[src/rtl/dest_track_pipe.sv]
// Carries decoded Rs/Rt/Rd, RegWrite and valid through ID/EX, EX/MEM and MEM/WB
// for the hazard unit, injects bubbles on stall/flush and watches stall runs.
module dest_track_pipe #(
    parameter int REG_W     = 3,
    parameter int CNT_W     = 16,
    parameter int STALL_MAX = 8
) (
    input  logic             clk,
    input  logic             rst,
    input  logic             dec_valid,
    input  logic [REG_W-1:0] dec_rs,
    input  logic [REG_W-1:0] dec_rt,
    input  logic [REG_W-1:0] dec_rd,
    input  logic             dec_reg_write,
    input  logic             insert_nop,
    input  logic             flush,
    output logic [REG_W-1:0] id_ex_rs,
    output logic [REG_W-1:0] id_ex_rt,
    output logic [REG_W-1:0] id_ex_rd,
    output logic             id_ex_wr,
    output logic             id_ex_valid,
    output logic [REG_W-1:0] ex_mem_rs,
    output logic [REG_W-1:0] ex_mem_rt,
    output logic [REG_W-1:0] ex_mem_rd,
    output logic             ex_mem_wr,
    output logic             ex_mem_valid,
    output logic [REG_W-1:0] mem_wb_rs,
    output logic [REG_W-1:0] mem_wb_rt,
    output logic [REG_W-1:0] mem_wb_rd,
    output logic             mem_wb_wr,
    output logic             mem_wb_valid,
    output logic             fd_hold,
    output logic [CNT_W-1:0] stall_cnt,
    output logic             stall_timeout
);

    typedef struct packed {
        logic [REG_W-1:0] rs;
        logic [REG_W-1:0] rt;
        logic [REG_W-1:0] rd;
        logic             wr;
        logic             valid;
    } stage_t;

    typedef enum logic [1:0] {RUN, STALL, TIMEOUT} state_t;

    stage_t     id_ex_d, id_ex_q, ex_mem_q, mem_wb_q;
    logic [CNT_W-1:0] cnt_d, cnt_q;
    state_t     state_d, state_q;
    logic [7:0] run_d, run_q;
    logic       timeout_d, timeout_q;

    // Gated by rst so the PC/IF-ID hold drops the moment reset asserts.
    assign fd_hold = rst & insert_nop & ~flush;

    always_comb begin
        // NOTE: default first so every path assigns id_ex_d; otherwise a latch is inferred.
        id_ex_d = '0;
        if (!flush && !insert_nop) begin
            id_ex_d.rs    = dec_rs;
            id_ex_d.rt    = dec_rt;
            id_ex_d.rd    = dec_rd;
            id_ex_d.valid = dec_valid;
            id_ex_d.wr    = dec_reg_write & dec_valid;
        end
    end

    assign cnt_d = (fd_hold && cnt_q != '1) ? cnt_q + CNT_W'(1) : cnt_q;

    always_comb begin
        state_d   = state_q;
        run_d     = run_q;
        timeout_d = timeout_q;
        unique case (state_q)
            RUN: begin
                run_d = 8'd0;
                if (fd_hold) begin
                    if (STALL_MAX <= 1) begin
                        state_d   = TIMEOUT;
                        timeout_d = 1'b1;
                    end else begin
                        state_d = STALL;
                        run_d   = 8'd1;
                    end
                end
            end
            STALL: begin
                if (!fd_hold) begin
                    state_d = RUN;
                    run_d   = 8'd0;
                end else if (int'(run_q) + 1 >= STALL_MAX) begin
                    state_d   = TIMEOUT;
                    run_d     = 8'd0;
                    timeout_d = 1'b1;
                end else begin
                    run_d = run_q + 8'd1;
                end
            end
            TIMEOUT: begin
                run_d = 8'd0;
                if (!fd_hold) state_d = RUN;
            end
            default: begin
                state_d = RUN;
                run_d   = 8'd0;
            end
        endcase
    end

    // NOTE: sequential state uses non-blocking assignments so every register samples pre-edge values.
    always_ff @(posedge clk or negedge rst) begin
        if (!rst) begin
            id_ex_q   <= '0;
            ex_mem_q  <= '0;
            mem_wb_q  <= '0;
            cnt_q     <= '0;
            state_q   <= RUN;
            run_q     <= 8'd0;
            timeout_q <= 1'b0;
        end else begin
            id_ex_q   <= id_ex_d;
            ex_mem_q  <= id_ex_q;
            mem_wb_q  <= ex_mem_q;
            cnt_q     <= cnt_d;
            state_q   <= state_d;
            run_q     <= run_d;
            timeout_q <= timeout_d;
        end
    end

    assign id_ex_rs      = id_ex_q.rs;
    assign id_ex_rt      = id_ex_q.rt;
    assign id_ex_rd      = id_ex_q.rd;
    assign id_ex_wr      = id_ex_q.wr;
    assign id_ex_valid   = id_ex_q.valid;
    assign ex_mem_rs     = ex_mem_q.rs;
    assign ex_mem_rt     = ex_mem_q.rt;
    assign ex_mem_rd     = ex_mem_q.rd;
    assign ex_mem_wr     = ex_mem_q.wr;
    assign ex_mem_valid  = ex_mem_q.valid;
    assign mem_wb_rs     = mem_wb_q.rs;
    assign mem_wb_rt     = mem_wb_q.rt;
    assign mem_wb_rd     = mem_wb_q.rd;
    assign mem_wb_wr     = mem_wb_q.wr;
    assign mem_wb_valid  = mem_wb_q.valid;
    assign stall_cnt     = cnt_q;
    assign stall_timeout = timeout_q;

endmodule

[config.mk]
export PLATFORM = asap7
export DESIGN_NAME = dest_track_pipe
export DESIGN_NICKNAME = d
export VERILOG_FILES = /design/src/rtl/dest_track_pipe.sv
export SDC_FILE = /design/constraint.sdc
export NUM_CORES = 1
export LEC_CHECK = 0
export ABC_CLOCK_PERIOD_IN_PS = 420
export BUFFER_PORTS_ARGS = -buffer_cell BUFx2_ASAP7_75t_R
export CAP_MARGIN = 20
export CORE_MARGIN = 0.5
export CORE_UTILIZATION = 51
export CORNER = TC
export DETAILED_ROUTE_END_ITERATION = 8
export PLACE_DENSITY = 0.78
export SYNTH_ARGS = -nofsm -noshare
export SYNTH_HDL_FRONTEND = slang
export SYNTH_SLANG_ARGS = --single-unit
[constraint.sdc]
# times in ps, capacitances in fF
create_clock -name clk -period 420 [get_ports clk]
set_input_delay 84 -clock clk [delete_from_list [all_inputs] [get_ports clk]]
set_output_delay 84 -clock clk [all_outputs]
set_load 5 [all_outputs]
## Yosys cells after proc, flatten, opt, wreduce, memory -nomap -nowiden

Cells that the tools add are included.

- ROM bits: 0
- Input bits: 15
- Memories: 0
- Output and inout bits: 51
- Bits in registers: 60
- Logic and storage cells: 50
- Latch bits: 0
- RAM bits: 0

- Multiply operators: 0
- Equal/unequal tests: 6
- Reduce and logical (&&, ||, !) cells: 7
- Div/mod/pow operators: 0
- Shift-type cells: 0
- $lt $le $gt $ge: 1
- Bitwise gates (word level): 4
- Multiplexer cells: 10
- Add/sub/neg operators: 3

Operators with widths:

| operator | number |
|---|---|
| adder 16 x 1 -> 16 bit (second input constant) | 1 |
| 2-to-1 mux 8 bit | 2 |
| inequality test 16 bit (second input constant) | 1 |
| one-hot mux 8 bit (2 select lines) | 1 |
| 2-to-1 mux 11 bit | 1 |
| adder 8 x 1 -> 9 bit (second input constant) | 1 |
| greater-or-equal comparator 9 x 4 -> 1 bit (second input constant) | 1 |
| adder 8 x 1 -> 8 bit (second input constant) | 1 |
| 2-to-1 mux 2 bit | 4 |
| one-hot mux 2 bit (3 select lines) | 1 |
| AND reduction 3 bit | 2 |
| inequality test 2 bit (second input constant) | 2 |
| AND 1 bit | 3 |
| inequality test 3 bit (second input constant) | 1 |
| == test 2 x 1 -> 1 bit (second input constant) | 1 |
| == test 2 bit (second input constant) | 1 |
| logical AND 1 bit | 2 |
| zero test 1 bit | 2 |
| zero test 2 bit | 1 |
| 2-to-1 mux 1 bit | 1 |
| inverter 1 bit | 1 |

## Logic depth before layout (Yosys ltp)

Gate-level depths: netlist of the first run.

- Depth in word-level cells: 5
- Mapped depth: 6

## Worst setup path before layout of the first run

Ideal clock, no wire load.

- Kind: register -> register
- From: reg cnt_q[4], in the netlist stall_cnt[4]
- To: reg cnt_q[1], in the netlist stall_cnt[1]
- Stages on the path, launching flop included: 6
- Data required time: 391.9 ps
- Setup time: 28.1 ps
- Slack: 150.8 ps
- Data arrival time: 241.1 ps
- Period minus slack after synthesis: 269.2 ps
- Buffers on the path: 1
- Cells stage by stage: DFFASRHQNx1 > OR4x1 > OR4x1 > BUFx6f > AND3x2 > XNOR2x1

- Word-level cells in the longest chain between the ends: 2

RTL lines:

| what | RTL line | RTL |
|---|---|---|
| from (decl) | 48 | `logic [CNT_W-1:0] cnt_d, cnt_q;` |
| from (signal assigned) | 124 | `cnt_q <= cnt_d;` |
| inequality test 16 bit | 68 | `assign cnt_d = (fd_hold && cnt_q != '1) ? cnt_q + CNT_W'(1) : cnt_q;` |
| logical AND 1 bit | 68 |  |

Every way passes these cells.
A chain may end at the register's enable or synchronous reset.

## Final worst setup path of the first run

- From: in flush
- To: out fd_hold

- Word-level cells in the longest chain between the ends: 2

RTL lines:

| what | RTL line | RTL |
|---|---|---|
| from (decl) | 16 | `input logic flush,` |
| inverter 1 bit | 54 | `assign fd_hold = rst & insert_nop & ~flush;` |
| AND 1 bit | 54 |  |
| to (decl) | 32 | `output logic fd_hold,` |

Every way passes these cells.

==> key figures, run 1 <==
STA
  • Slew Viols, Final: 0
  • Clock Skew: 6.02 ps
  • RSZ-0062 raised after global routing: false
  • Setup ws final: 94.1 ps
  • Slew @ Worst Pin: 93.5 ps
  • Final period utilization: 77.6%
  • Worst hold margin: 28.9 ps
  • FMAX: 3070 MHz
  • Min Tclk post-route: 326 ps
  • Slew margin rel.: 70.8%
  • Final Hold Fails: 0
  • Final setup viols: 0
  • Setup_tns: 0 ps

Global route
  • Largest net degree at the start of global routing: 58
  • GRT Util Overall: 8.08%
  • Number of global-route vias before repair: 1845
  • GRT overflow: 0
  • First-pass GRT wire length: 790 µm

Worst setup path
  • Crit-path max FO: 14
  • Crit end category: output port
  • Data required time of the worst path: 336 ps
  • CP startpoint: flush
  • Slowest stage delay, CP: 49 ps
  • Worst setup path class: in -> out
  • Origin of the critical flop-to-flop path: stall_cnt[4]
  • CP Launch Type: input pin
  • Worst path slowest cell: INVx1
  • CP Data Arrival Time: 242 ps
  • CP Cell Sequence: BUFx2, INVx1, NAND3x1, INVx1, BUFx2

Yosys
  • Share of the synthesized area in the top cell type: 66.0%
  • Synthesized flop and latch total: 55
  • Sequential cell area fraction in the yosys report: 66.0%
  • Synth cell types: 26
  • Avg Inst Size Synth: 0.170 µm²
  • Yosys warns: 1
  • Synth top area cells: DFFASRHQNx1 66%, INVx1 7.6%, XNOR2x1 4.4%
  • Synth area leader: DFFASRHQNx1
  • Synth Cell Area: 31.6 µm²
  • Post-Syn Instances: 186

Detailed routing
  • WL M4: 42 µm
  • WL M2: 158 µm
  • Final WL: 464 µm
  • Drt pass-1 iters: 4
  • Vias after detailed routing: 1953
  • DRC: 0
  • Top Layer Used: M5
  • Final ANT Viol Nets: 0
  • Initial drt markers: 8
  • M3 wire length: 231 µm
  • Vias/cell: 5.32
  • DR WL/cell: 1.26 µm

Final layout
  • Antenna diodes: 0
  • Final core occ: 70.0%
  • Nets: 325
  • Design area: 41.2 µm²
  • Layout cell share with drive strength beyond 1: 30.5%
  • Area Growth Syn to Fin: 30.3%
  • Register area: 20.8 µm²
  • Area of the multi-input gates: 7.99 µm²
  • Filler Cells Inserted: 326

Place
  • GP Congestion: 0.545
  • Pre-CTS setup slack: 95.2 ps
  • Buffers on Ports: 65
  • Placement Cell Area: 40.2 µm²
  • Detail Placement HPWL: 364 µm

Clock network
  • Hold_buf cts: 0
  • CTS max path bufs: 2
  • CTS clock-pin slew for the worst setup and hold paths: 50 ps
  • Num CTS Buffers: 5
  • CTS tree: built
  • Clk Latency, worst-skew pair: 60 ps
  • CTS Root Buffer Type: BUFx2
  • Clk sinks: 55
  • Post_cts resized: 0
  • H-tree depth: 2
  • Postcts setup bufs: 0

Floorplanning
  • DIE AREA: 78.7 µm²
  • Die height: 8.87 µm
  • Core ar.: 58.8 µm²
  • Top-Level Pins: 66
  • Die Wd: 8.87 µm
  • Standard-cell rows: 28
  • Starting Density: 53.7%

Power
  • Power Density: 9330 nW/µm²
  • Static leakage: 25.4 nW
  • Max IR drop VDD: 2.23 mV

Worst hold path
  • Hold Path Class: in -> reg
  • Hold path startpoint: dec_reg_write

Outcome
  • Status: finished clean

Run
  • Max-Cap Viols: 0
==> kinds of logic (layout without fill, tap and decap cells) <==
kind of cell           Yosys count  count (layout)  synth area share, %
flip-flops                      55              55                 66.0
other                            1              55                0.139
AND/OR/NAND/NOR                 51              51                 15.7
XOR/XNOR                        12              12                 6.46
AO/OA/AOI/OAI                    9               9                 3.19
buffers and inverters           58             129                 8.54
==> worst max-delay path, delay by kind of cell <==
kind                   cells  cell delay, ps
buffers and inverters      4             126
AND/OR/NAND/NOR            1              30
==> power breakdown <==
| group | internal [mW] | switching [mW] | leakage, nW |
|---|---|---|---|
| clock network | 0.0242 | 0.0511 | 0.884 |
| registers | 0.145 | 0.0257 | 8.97 |
| logic | 0.0509 | 0.0867 | 15.5 |
| total | 0.220 | 0.164 | 25.4 |
==> layer usage <==
| metal | vias to the layer above | GRT usage [%] |
|---|---|---|
| M1 | 740 | - |
| M2 | 1033 | 17.9 |
| M3 | 134 | 15.7 |
| M4 | 46 | 2.65 |
| M5 | 0 | 3.98 |
| M6 | 0 | 0 |
| M7 | - | 0 |
==> state kept, by name, summed over array words and instances, names as in the netlist, 2 cells and up <==
signal and cells:
id_ex_rs 3, id_ex_rd 3, mem_wb_rs 3, ex_mem_rd 3
run_q 3, stall_cnt 16, mem_wb_rd 3, state_q 2
ex_mem_rs 3, id_ex_rt 3, ex_mem_rt 3, mem_wb_rt 3
==> cell usage in the layout (no fill, tap or decap), types with 2 or more instances in the layout <==
master / n
XNOR2x1: 8
AOI21x1: 3
OAI21x1: 2
BUFx2: 70
DFFASRHQNx1: 55
AND3x1: 7
OR5x1: 2
OR3x1: 4
AND4x1: 5
XNOR2x2: 3
INVx1: 55
TIEHIx1: 55
OA211x2: 2
AND5x1: 3
AND3x2: 3
AND2x2: 10
OR4x1: 5
NOR2x1: 8
==> stage by stage <==
stage               cells  power [mW]
CTS                   367       0.386
global route          367       0.398
floorplan             240       0.274
finish                367       0.384
detailed placement    359       0.314
global placement      359       0.312
==> layout make-up <==
class	instances	share of cell area, %
clock buffers	6	1.31
multi-input cells	72	19.4
inverters	55	5.84
tie cells	55	5.84
clock inverters	2	1.10
repair buffers	66	11.9
flip-flops and latches	55	50.7
well taps	56	3.97
==> cells in the mapped netlist <==
master and count:
OR4x1 5, BUFx6f 1, AND2x2 10, AND4x1 5, OR3x1 4, AO21x1 1, AND5x1 3, INVx1 55
NAND3x1 1, OAI21x1 2, NOR3x1 1, NAND2x1 1, AND3x2 3, OA211x2 2, XOR2x2 1, AOI21x1 3
XNOR2x2 3, NOR2x1 8, OA21x2 1, DFFASRHQNx1 55, TIEHIx1 1, AND3x1 7, OR5x1 2, XNOR2x1 8
BUFx2 2, OR2x2 1
==> path summary, 6_finish.rpt <==
path,cells past startpoint,end,slack (ps)
setup / recovery,5,fd_hold,94
hold / removal,2,id_ex_wr,29
hold reg to reg,1,ex_mem_rs[0],42
max in group asynchronous,2,stall_cnt[10],343
setup reg to reg,4,stall_cnt[9],120
min in group asynchronous,2,id_ex_rd[0],41
No activity file was read; power rests on OpenSTA's default activity.
==> run 2: changes to the inputs <==
- ABC_AREA: unset -> 1
- ABC_CLOCK_PERIOD_IN_PS: 420 -> 270
- CORE_UTILIZATION: 51 -> 49
- PLACE_DENSITY: 0.78 -> 0.77
- clock period: 420 -> 270 ps (I/O delays scaled with it)
==> run 2 against run 1 <==
The run now ends with negative setup slack unresolved. Final area is 22% higher. Final cell count is 22% higher. Synthesized area is 14% higher. Sequential power is 8% higher. Die area is 16% higher. Combinational power is 26% higher. Hold slack worse by 12 ps. Critical path type is now reg -> reg.
==> key figures, run 2 <==
Detailed routing
  • Final ANT Viol Nets: 0 (unchanged)
  • DR WL/cell: 1.31 µm (+3.6%)
  • Vias after detailed routing: 2307 (+18%)
  • Final WL: 588 µm (+27%)
  • Vias/cell: 5.14 (-3.4%)
  • M3 wire length: 319 µm (+38%)
  • WL M2: 194 µm (+23%)
  • WL M4: 47 µm (+12%)
  • DRC: 0 (unchanged)
  • Drt pass-1 iters: 2 (-2)
  • Initial drt markers: 23 (+15)

Yosys
  • Post-Syn Instances: 217 (+17%)
  • Ys async rst share: 100% (unchanged)
  • Avg Inst Size Synth: 0.165 µm² (-2.6%)
  • Sequential cell area fraction in the yosys report: 58.1% (-7.9 points)
  • Synth area leader: DFFASRHQNx1
  • Ys flop type: DFFASRHQNx1
  • Synth Cell Area: 35.9 µm² (+14%)
  • Most common cell in the synthesized netlist: DFFASRHQNx1
  • Share of the synthesized area in the top cell type: 58.1% (-7.9 points)
  • Synth top cells by count: 55 x DFFASRHQNx1, 52 x INVx1, 15 x NAND2x1
  • Synth top area cells: DFFASRHQNx1 58%, INVx1 6.3%, XOR2x2 5.8%
  • Yosys warns: 1 (unchanged)
  • Synthesized flop and latch total: 55 (unchanged)
  • Synth cell types: 26 (unchanged)

Final layout
  • Max reg flops: 16 (unchanged)
  • Antenna diodes: 0 (unchanged)
  • Most frequent cells in the layout: 77 x BUFx2, 55 x DFFASRHQNx1, 55 x TIEHIx1, 48 x INVx1, 34 x BUFx3
  • Most common cell after layout, fill and taps aside: BUFx2
  • Nets: 401 (+23%)
  • Design area: 50.4 µm² (+22%)
  • Filler Cells Inserted: 355 (+8.9%)
  • Area Growth Syn to Fin: 40.5%
  • Layout cell share with drive strength beyond 1: 46.5% (+16 points)
  • Final cell count without fillers: 449 (+22%)

Place
  • Buffers on Ports: 65 (unchanged)
  • GP Congestion: 0.532 (-2.4%)
  • Placement Cell Area: 45.9 µm² (+14%)
  • Post-placement cell count: 410 (+14%)
  • Detail Placement HPWL: 431 µm (+18%)

Floorplanning
  • Die height: 9.56 µm (+7.8%)
  • Die Wd: 9.56 µm (+7.8%)
  • Starting Density: 50.6% (-3.2 points)
  • DIE AREA: 91.3 µm² (+16%)
  • Core ar.: 71.0 µm² (+21%)
  • Top-Level Pins: 66 (unchanged)
  • Standard-cell rows: 31 (+11%)

Worst setup path
  • CP Cell Sequence: NOR2x2, NAND2x2, NOR3x2, NAND3x2, NOR3x2, AOI21x1, BUFx6f, NAND2x1, NAND2x2
  • Slowest stage delay, CP: 77 ps (+28 ps)
  • Worst path slowest cell: DFFASRHQNx1
  • Worst setup path class: reg -> reg
  • Data required time of the worst path: 319 ps (-17 ps)
  • CP delay by family, top: simple AND/OR/NAND/NOR gates
  • CP Data Arrival Time: 320 ps (+79 ps)
  • Crit-path max FO: 8 (-6)
  • Worst path bufs/invs: 1 (-3)
  • CP Launch Type: flip-flop
  • Crit end category: flip-flop

Clock network
  • Clk Latency, worst-skew pair: 63 ps (+3 ps)
  • Clk sinks: 55 (unchanged)
  • CTS clock-pin slew for the worst setup and hold paths: 58 ps (+8 ps)
  • CTS Root Buffer Type: BUFx2
  • Num CTS Buffers: 5 (unchanged)
  • CTS max path bufs: 2 (unchanged)
  • H-tree depth: 2 (unchanged)
  • CTS tree: built

Power
  • Max IR drop VDD: 3.13 mV (+40%)
  • Power after layout: 0.471 mW (+23%)
  • Static leakage: 37.4 nW (+47%)
  • Power Density: 9340 nW/µm² (+0.11%)

Worst hold path
  • Hold Path Class: in -> reg

Run
  • Max-Cap Viols: 0 (unchanged)

STA
  • Clock Skew: 9.72 ps (+3.70 ps)
  • Final Hold Fails: 0 (unchanged)
  • Final setup viols: 5 (+5)
  • Setup ws final: -1.79 ps (-95.9 ps)
  • FMAX: 3680 MHz
  • Slew @ Worst Pin: 181 ps (+87.8 ps)
  • Slew Viols, Final: 0 (unchanged)
  • Final period utilization: 101%
  • Setup_tns: -4.34 ps (-4.34 ps)
  • Slew margin rel.: 43.3% (-27 points)
  • Worst hold margin: 16.5 ps (-12.4 ps)
  • Min Tclk post-route: 272 ps
  • RSZ-0062 raised after global routing: true

Global route
  • First-pass GRT wire length: 948 µm (+20%)
  • Largest net degree at the start of global routing: 56 (-3.4%)
  • GRT overflow: 0 (unchanged)
  • Number of global-route vias before repair: 2215 (+20%)
  • GRT Util Overall: 8.31% (+0.24 points)

Outcome
  • Failing checks: negative setup slack
  • Status: complete, but fails checks
[run 2: cell count changes after synthesis, sizes merged, moves of 3 or more]
cell and delta:
OAI21 +8, AND3 -3, OR4 -5, AND4 -5, NAND3 +3, INV +3, AND5 -3, XNOR2 -11
NAND2 +23, NOR3 +3, XOR2 +13
[run 2: kinds of logic after synthesis]
logic type                Yosys count  share of synthesized area [%]
DFF                                55                           58.1
AOI/OAI and AO/OA                  21                           6.70
and+or+nand+nor                    64                           20.3
buffers and inverters              62                           8.45
xor gates and xnor gates           14                           6.30
other                               1                          0.122
[run 2: area by class of cell]
cell class / instances / area [µm²] / area share, %
sequential: 55 / 20.8 / 41.4
multi-input combinational: 99 / 12.6 / 25.1
timing repair buffer: 112 / 9.10 / 18.0
inverter: 58 / 2.70 / 5.35
tie: 55 / 2.41 / 4.77
tap: 62 / 1.81 / 3.59
clock inverter: 3 / 0.554 / 1.10
clock buffer: 5 / 0.365 / 0.723
[run 2: what timing repair did]
item | 4_1_cts | 5_1_grt
pin swaps | 8 | 3
resized for setup | 10 | 7
setup buffers | 10 | 9
cloned | 0 | 0
hold buffers | 9 | 3
endpoints found under the setup margin | 12 | 23
hold endpoints to repair | 8 | 3
[run 2: path summary, 6_finish.rpt]
kind	from	endpoint	slack [ps]	depth (start not counted)
min in group asynchronous	rst	state_q[1]	26	2
max in group asynchronous	rst	id_ex_rt[2]	192	2
worst min register to register	ex_mem_rt[1]	mem_wb_rt[1]	41	1
worst max-delay path	stall_cnt[3]	stall_cnt[2]	-2	9
worst min-delay path	dec_rd[0]	id_ex_rd[0]	17	3
worst max register to register	stall_cnt[3]	stall_cnt[2]	-2	9
[run 2: worst register-to-register path, delay by kind of cell, from the launching register on]
kind                   cells  stage delay (ps)
and+or+nand+nor            7              134
AOI/OAI and AO/OA          1               21
DFF                        1               77
buffers and inverters      1               29
[run 2: metrics by stage]
stage | setup slack (ps) | util [%]
global placement | 0.367 | 64.7
finish | -1.79 | 71.0
detailed placement | -10.4 | 64.7
floorplan | -13.8 | -
global route | -12.1 | 71.0
CTS | -7.35 | 69.3
[run 2: power breakdown]
| group | internal [mW] | total, mW | switching [mW] |
|---|---|---|---|
| logic | 0.0791 | 0.174 | 0.0950 |
| clock network | 0.0277 | 0.112 | 0.0846 |
| registers | 0.172 | 0.184 | 0.0123 |
| total | 0.279 | 0.471 | 0.192 |
[run 2: per-layer routing]
| metal | track usage (%) | share of wire, % |
|---|---|---|
| M7 | 0 | 0 |
| M2 | 17.7 | 33 |
| M5 | 2.59 | 4.6 |
| M4 | 2.94 | 8.0 |
| M3 | 17.5 | 54 |
| M6 | 0 | 0 |
